===== src/rtl/comparator_pkg.sv =====
// comparator_pkg: shared width default and compare result encoding.
package comparator_pkg;
  localparam int DEFAULT_WIDTH = 3;
  typedef enum logic [1:0] {CMP_EQ, CMP_GT, CMP_LT} cmp_result_t;
endpackage


===== src/rtl/comparator_core.sv =====
// comparator_core: combinational magnitude compare, unsigned or two's complement.
module comparator_core
  import comparator_pkg::*;
#(
  parameter int WIDTH      = DEFAULT_WIDTH,
  parameter bit SIGNED_CMP = 1'b0
) (
  input  logic [WIDTH-1:0] x,
  input  logic [WIDTH-1:0] y,
  output cmp_result_t      o_res
);
  // Flipping the sign bit maps two's-complement order onto unsigned order.
  localparam logic [WIDTH-1:0] MSB  = WIDTH'(1) << (WIDTH - 1);
  localparam logic [WIDTH-1:0] FLIP = SIGNED_CMP ? MSB : '0;
  logic [WIDTH-1:0] w_xa, w_ya;
  assign w_xa = x ^ FLIP;
  assign w_ya = y ^ FLIP;
  assign o_res = (x == y) ? CMP_EQ : (w_xa > w_ya) ? CMP_GT : CMP_LT;
endmodule


===== src/rtl/comparator.sv =====
// comparator: registers the core's compare result as one-hot eq/gt/lt flags.
module comparator
  import comparator_pkg::*;
#(
  parameter int WIDTH      = DEFAULT_WIDTH,
  parameter bit SIGNED_CMP = 1'b0
) (
  input  logic             clk,
  input  logic             rst_n,
  input  logic [WIDTH-1:0] x,
  input  logic [WIDTH-1:0] y,
  output logic             eqo,
  output logic             gto,
  output logic             lto
);
  cmp_result_t w_res;
  comparator_core #(.WIDTH(WIDTH), .SIGNED_CMP(SIGNED_CMP)) u_core (
    .x     (x),
    .y     (y),
    .o_res (w_res)
  );
  always_ff @(posedge clk or negedge rst_n) begin
    if (!rst_n) begin
      eqo <= 1'b0;
      gto <= 1'b0;
      lto <= 1'b0;
    end else begin
      eqo <= (w_res == CMP_EQ);
      gto <= (w_res == CMP_GT);
      lto <= (w_res == CMP_LT);
    end
  end
endmodule


===== config.mk =====
export PLATFORM = ihp-sg13g2
export DESIGN_NAME = comparator
export DESIGN_NICKNAME = d
export VERILOG_FILES = /design/src/rtl/comparator_pkg.sv /design/src/rtl/comparator_core.sv /design/src/rtl/comparator.sv
export SDC_FILE = /design/constraint.sdc
export NUM_CORES = 1
export LEC_CHECK = 0
export ABC_AREA = 1
export BUFFER_PORTS_ARGS = -buffer_cell sg13g2_buf_2
export CORE_AREA = 20 20 83 86
export DETAILED_ROUTE_END_ITERATION = 10
export DIE_AREA = 0 0 103 106
export PLACE_DENSITY = 0.34
export SETUP_SLACK_MARGIN = 0.3
export SKIP_LAST_GASP = 1
export SLEW_MARGIN = 0
export SYNTH_ARGS = -nofsm -noshare
export SYNTH_HDL_FRONTEND = slang
export SYNTH_SLANG_ARGS = --single-unit

===== constraint.sdc =====
create_clock -name clk -period 0.8 [get_ports clk]
set_input_delay 0.08 -clock clk [delete_from_list [all_inputs] [get_ports clk]]
set_output_delay 0.08 -clock clk [all_outputs]
set_load 0.01 [all_outputs]

==> impl_results.md, run 1 <==
- Status: completed
- Ys Warns: 1
- Final worst path period share: 58.10%
- Synthesis-to-finish area growth: 36.76%
- # rows: 16
- Via density: 4.026
- Yosys top cell area share: 43.78%
- Number of global-route vias before repair: 173
- Syn avg cell area: 13.99 µm²
- Routed Wire Length: 732 µm
- Final Hold Viols: 0
- Pre-antenna DRT Iters: 2
- Synth area leaders: dfrbpq_1, nand2_2, nand2_1
- Ant diodes: 0
- Max VDD drop: 0.4716 mV
- Starting Density: 8.894%
- Power per cell area: 885.1 nW/µm²
- Tapcells: 0
- CTS Buf Count: 3
- Mux contribution to synthesized area: 0%
- Root Buffer: buf_2
- Compound-Gate Fraction of Synth Area: 0%
- WP data arrival: 0.38 ns
- Final min period: 0.4648 ns
- Crit-path leading delay family: flip-flops
- TritonCTS Sinks: 3
- First-pass GRT wire length: 1.144 mm
- Unique masters post-synth: 10
- Initial antenna violation count: 0
- Die area: 10920 µm²
- GRT overflow: 0
- Crit-path max FO: 1
- CTS tree: done
- Total power: 0.4063 mW
- DRC viols: 0
- Xor/xnor share of the synthesized area: 0%
- Slew Limit Fails: 0
- Routability cong.: 0.4934
- Post-CTS sizing: 0
- Yosys top cell by area: dfrbpq_1
- Syn nets: 32
- Worst slew pin tran: 0.09902 ns
- H-tree depth: 1
- Crit Path Category: reg2out
- Layout net count: 47
- WP data required: 0.72 ns
- Post-synth top cells: nand2_2, nand2_1, dfrbpq_1, nor2_1
- Share of layout cells above drive strength 1: 63.16%
- Width of the die: 103 µm
- Max-fanout violation count: 0
- DR iter-0 viols: 8
- Sequential area share after synthesis: 43.78%
- Synth Instances: 24
- Simple-Gate Fraction of Synth Area: 45.41%
- Final Setup Violations: 0
- Post-CTS Setup Inserts: 0
- RSZ-0062 raised after global routing: no
- Maxcap violations: 0
- CP max-delay cell: dfrbpq_1
- Wire per inst: 19.26 µm
- Element type at the critical path end: output port
- Total GRT Usage: 1.166%
- Leading register cell type out of synthesis: dfrbpq_1
- Worst Hold Class: in2async
- Slowest cell delay on critical path: 0.17 ns
- Clock-pin slew on the worst setup and hold paths: 0.03 ns
- Number of I/O pins: 11
- Mapped Area: 335.7 µm²
- Post-DRT Antenna Nets: 0
- Crit path buf inv count: 1
- Cell depth of the worst setup path: 1
- Setup TNS: 0 ns
- Die Y: 106 µm
- P_leak: 205.8 nW
- Via count: 153
- CTS Hold Bufs: 0
- CTS Buffer Depth: 2
- Port-buffer cells: 10
- Flops & latches, synth: 3
- Largest family of logic cells by synthesized area: simple AND/OR/NAND/NOR gates
- Core Area: 3774 µm²
- DPL Wire Length: 612 µm
- Count leader, synth: nand2_2
- Slew HR: 96.05%
- CP Launch Type: register
- Max Clock Freq: 2151 MHz
- Worst-path cell chain: buf_2
- Largest net degree at the start of global routing: 4
where the power goes:
part / internal [mW] / total [mW] / switching (mW)
Combinational: 0.0285 / 0.0589 / 0.0304
Clock: 0.0768 / 0.128 / 0.0511
Sequential: 0.218 / 0.219 / 0.00164
how the worst max path moves through the flow:
stage	from	to	slack, ns
3_5_place_dp	y[1]	gto$_DFF_PN0_	0.24
3_3_place_gp	y[2]	gto$_DFF_PN0_	0.24
2_1_floorplan	x[0]	gto$_DFF_PN0_	0.36
5_1_grt	gto$_DFF_PN0_	gto	0.31
6_report	lto$_DFF_PN0_	lto	0.34
4_1_cts	lto$_DFF_PN0_	lto	0.33
routing by layer:
layer	track usage (%)	routed length, µm	vias to the layer above
Metal5	0	0	-
Metal3	1.777	359	0
Metal1	-	-	98
Metal4	0	0	0
Metal2	3.080	373	55
layout make-up:
| class | count | area, µm² |
|---|---|---|
| clock buffer | 3 | 27.22 |
| clock inverter | 1 | 5.443 |
| fill | 299 | 3315 |
| inverter | 5 | 36.29 |
| multi-input combinational | 16 | 152.4 |
| sequential | 3 | 147.0 |
| timing repair buffer | 10 | 90.72 |
flip-flops by register name, summed over array words and instances, names as in the netlist:
signal / cells
gto: 1
lto: 1
eqo: 1
cell families (layout without fill, tap and decap cells):
family,count (synthesis),count (layout)
simple gates,16,16
buf+inv,5,19
flops,3,3
stage by stage:
stage | instance area (µm²) | utilization, % | std cells | hold slack (ns) | setup WS, ns
5_1_grt | 459.0 | 12.16 | 38 | 0.1253 | 0.3085
6_report | 459.0 | 12.16 | 38 | 0.1238 | 0.3352
4_1_cts | 459.0 | 12.16 | 38 | 0.1246 | 0.3287
2_1_floorplan | 335.7 | - | 24 | 0.1770 | 0.3628
3_5_place_dp | 426.4 | 11.30 | 34 | 0.2682 | 0.2407
3_3_place_gp | 426.4 | 11.30 | 34 | 0.2675 | 0.2406
placed cells by master (no fill, tap or decap):
cell type	count
inv_2	2
nand2b_1	1
nor3_2	1
inv_1	3
buf_2	13
nand2_2	6
nor2_2	1
inv_4	1
dfrbpq_1	3
nor2_1	3
nand2_1	4
Power figures use the tool's default switching activity.
==> inputs of run 2 (changes only) <==
--- a/config.mk
+++ b/config.mk
@@ -5,12 +5,12 @@
 export SDC_FILE = /design/constraint.sdc
 export NUM_CORES = 1
 export LEC_CHECK = 0
-export ABC_AREA = 1
+export ABC_AREA = 0
 export BUFFER_PORTS_ARGS = -buffer_cell sg13g2_buf_2
 export CORE_AREA = 20 20 83 86
 export DETAILED_ROUTE_END_ITERATION = 10
 export DIE_AREA = 0 0 103 106
-export PLACE_DENSITY = 0.34
+export PLACE_DENSITY = 0.33
 export SETUP_SLACK_MARGIN = 0.3
 export SKIP_LAST_GASP = 1
 export SLEW_MARGIN = 0
==> impl_results.md, run 2 <==
- Biggest regs: eqo x1, gto x1, lto x1
- Final Util: 11.44%
- Slew Limit Fails: 0
- WL Metal3: 344 µm
- Sw Share: 18.67%
- Post-CTS Setup Inserts: 0
- Die Y: 106 µm
- TritonCTS Sinks: 3
- Max-fanout violation count: 0
- Final Non-Filler Cells: 32
- Synthesis-to-finish area growth: 40.00%
- GRT overflow: 0
- Routability cong.: 0.4828
- Final worst path period share: 57.96%
- Max Clock Freq: 2157 MHz
- Power share of the clock group: 31.4%
- WP data arrival: 0.38 ns
- Sequential area share after synthesis: 47.65%
- Yosys top cell by area: dfrbpq_1
- Via count: 147
- WP data required: 0.72 ns
- Final Hold Viols: 0
- Final min period: 0.4637 ns
- Power per cell area: 925.7 nW/µm²
- Worst-path cell chain: buf_2
- CTS Buffer Depth: 2
- Gate power share: 13.9%
- Final worst-path setup slack: 0.3363 ns
- CP Launch Type: register
- Fill cells: 295
- Crit Path Category: reg2out
- Core Area: 3774 µm²
- Largest net degree at the start of global routing: 4
- Initial antenna violation count: 0
- Switching power: 0.07465 mW
- CP max-delay cell: dfrbpq_1
- Total GRT Usage: 1.089%
- Reg area: 147.0 µm²
- Metal2 wire length: 387 µm
- P_leak: 207.8 nW
- Routed Wire Length: 732 µm
- Width of the die: 103 µm
- CTS tree: done
- Most frequent cells in the layout: buf_2, nand2b_1, dfrbpq_1
- Die area: 10920 µm²
- Slowest cell delay on critical path: 0.17 ns
- Crit-path max FO: 1
- Worst slew pin tran: 0.1099 ns
- Post-synth top cells: dfrbpq_1, nand2b_1, nor2b_1, nor2b_2
- Post-DRT Antenna Nets: 0
- Ys Warns: 1
- DRC viols: 0
- Root Buffer: buf_2
- Max VDD drop: 1.146 mV
- Status: completed
- DR iter-0 viols: 3
- Multi-input logic area: 156.0 µm²
- Setup TNS: 0 ns
- Seq pwr share: 54.6%
- Int Pwr: 0.3249 mW
- Pre-CTS setup slack: 0.2079 ns
- Port-buffer cells: 10
- Synth area leaders: dfrbpq_1, nand2b_1, nor2b_2
- Wire per inst: 22.88 µm
- Ant diodes: 0
- Via density: 4.594
- Pre-antenna DRT Iters: 2
- Share of layout cells above drive strength 1: 50.00%
- Unique masters post-synth: 12
- First-pass GRT wire length: 1.058 mm
- Number of global-route vias before repair: 164
- Slew HR: 95.62%
- # rows: 16
- Placed instance count: 28
- Mapped Area: 308.4 µm²
- Element type at the critical path end: output port
- Cell depth of the worst setup path: 1
- Tapcells: 0
- Synth Instances: 18
- Post-CTS sizing: 0
- Syn avg cell area: 17.14 µm²
- Maxcap violations: 0
- RSZ-0062 raised after global routing: no
- Routed Metal4 length: 0 µm
- Final Setup Violations: 0
- Crit path buf inv count: 1
- Number of I/O pins: 11
- Syn nets: 26
- CTS Hold Bufs: 0
- Worst Hold Class: in2async
- CTS Buf Count: 3
- Most common cell after layout, fill and taps aside: buf_2
- Layout net count: 41
- H-tree depth: 1
- Starting Density: 8.173%
- Flops & latches, synth: 3
- Yosys top cell area share: 47.65%
- Leading register cell type out of synthesis: dfrbpq_1
- Hold WS: 0.1277 ns
- Clock-pin slew on the worst setup and hold paths: 0.03 ns
- Crit-path leading delay family: flip-flops
==> run 2: final timing paths <==
| check | start | end | slack (ns) |
|---|---|---|---|
| worst max-delay path | gto$_DFF_PN0_ | gto | 0.34 |
| worst min-delay path | rst_n | gto$_DFF_PN0_ | 0.13 |
| max in group asynchronous | rst_n | eqo$_DFF_PN0_ | 0.65 |
| min in group clk | y[2] | lto$_DFF_PN0_ | 0.14 |
==> run 2: area by class of cell <==
| type | count | area share, % |
|---|---|---|
| clock buffers | 3 | 6.303 |
| multi-input cells | 14 | 36.13 |
| inverters | 1 | 1.261 |
| clock inverters | 1 | 1.261 |
| flip-flops and latches | 3 | 34.03 |
| repair buffers | 10 | 21.01 |
==> run 2: power by group through the flow <==
stage               clock network (mW)  logic [mW]  registers [mW]
floorplan                            0      0.0238           0.223
global placement                     0      0.0575           0.220
detailed placement                   0      0.0577           0.220
CTS                              0.130      0.0578           0.218
global route                     0.141      0.0622           0.219
finish                           0.126      0.0557           0.218
==> run 2: metrics by stage <==
stage,area (µm²),power (mW)
2_1_floorplan,308.4,0.2470
3_3_place_gp,399.2,0.2775
3_5_place_dp,399.2,0.2776
4_1_cts,431.8,0.4059
5_1_grt,431.8,0.4217
6_report,431.8,0.3998
==> run 2: logic make-up (layout without fill, tap and decap cells) <==
family | Yosys count | count (layout) | share of synthesized area [%]
buffers and inverters | 1 | 15 | 1.765
and+or+nand+nor | 11 | 11 | 40.00
xor gates and xnor gates | 1 | 1 | 4.706
DFF | 3 | 3 | 47.65
AOI/OAI and AO/OA | 2 | 2 | 5.882
==> run 2: metal layers <==
| metal | vias up | part of all wire, % | global-route usage [%] |
|---|---|---|---|
| Metal1 | 90 | - | - |
| Metal2 | 57 | 53 | 2.713 |
| Metal3 | 0 | 47 | 1.777 |
| Metal4 | 0 | 0 | 0 |
| Metal5 | - | 0 | 0 |
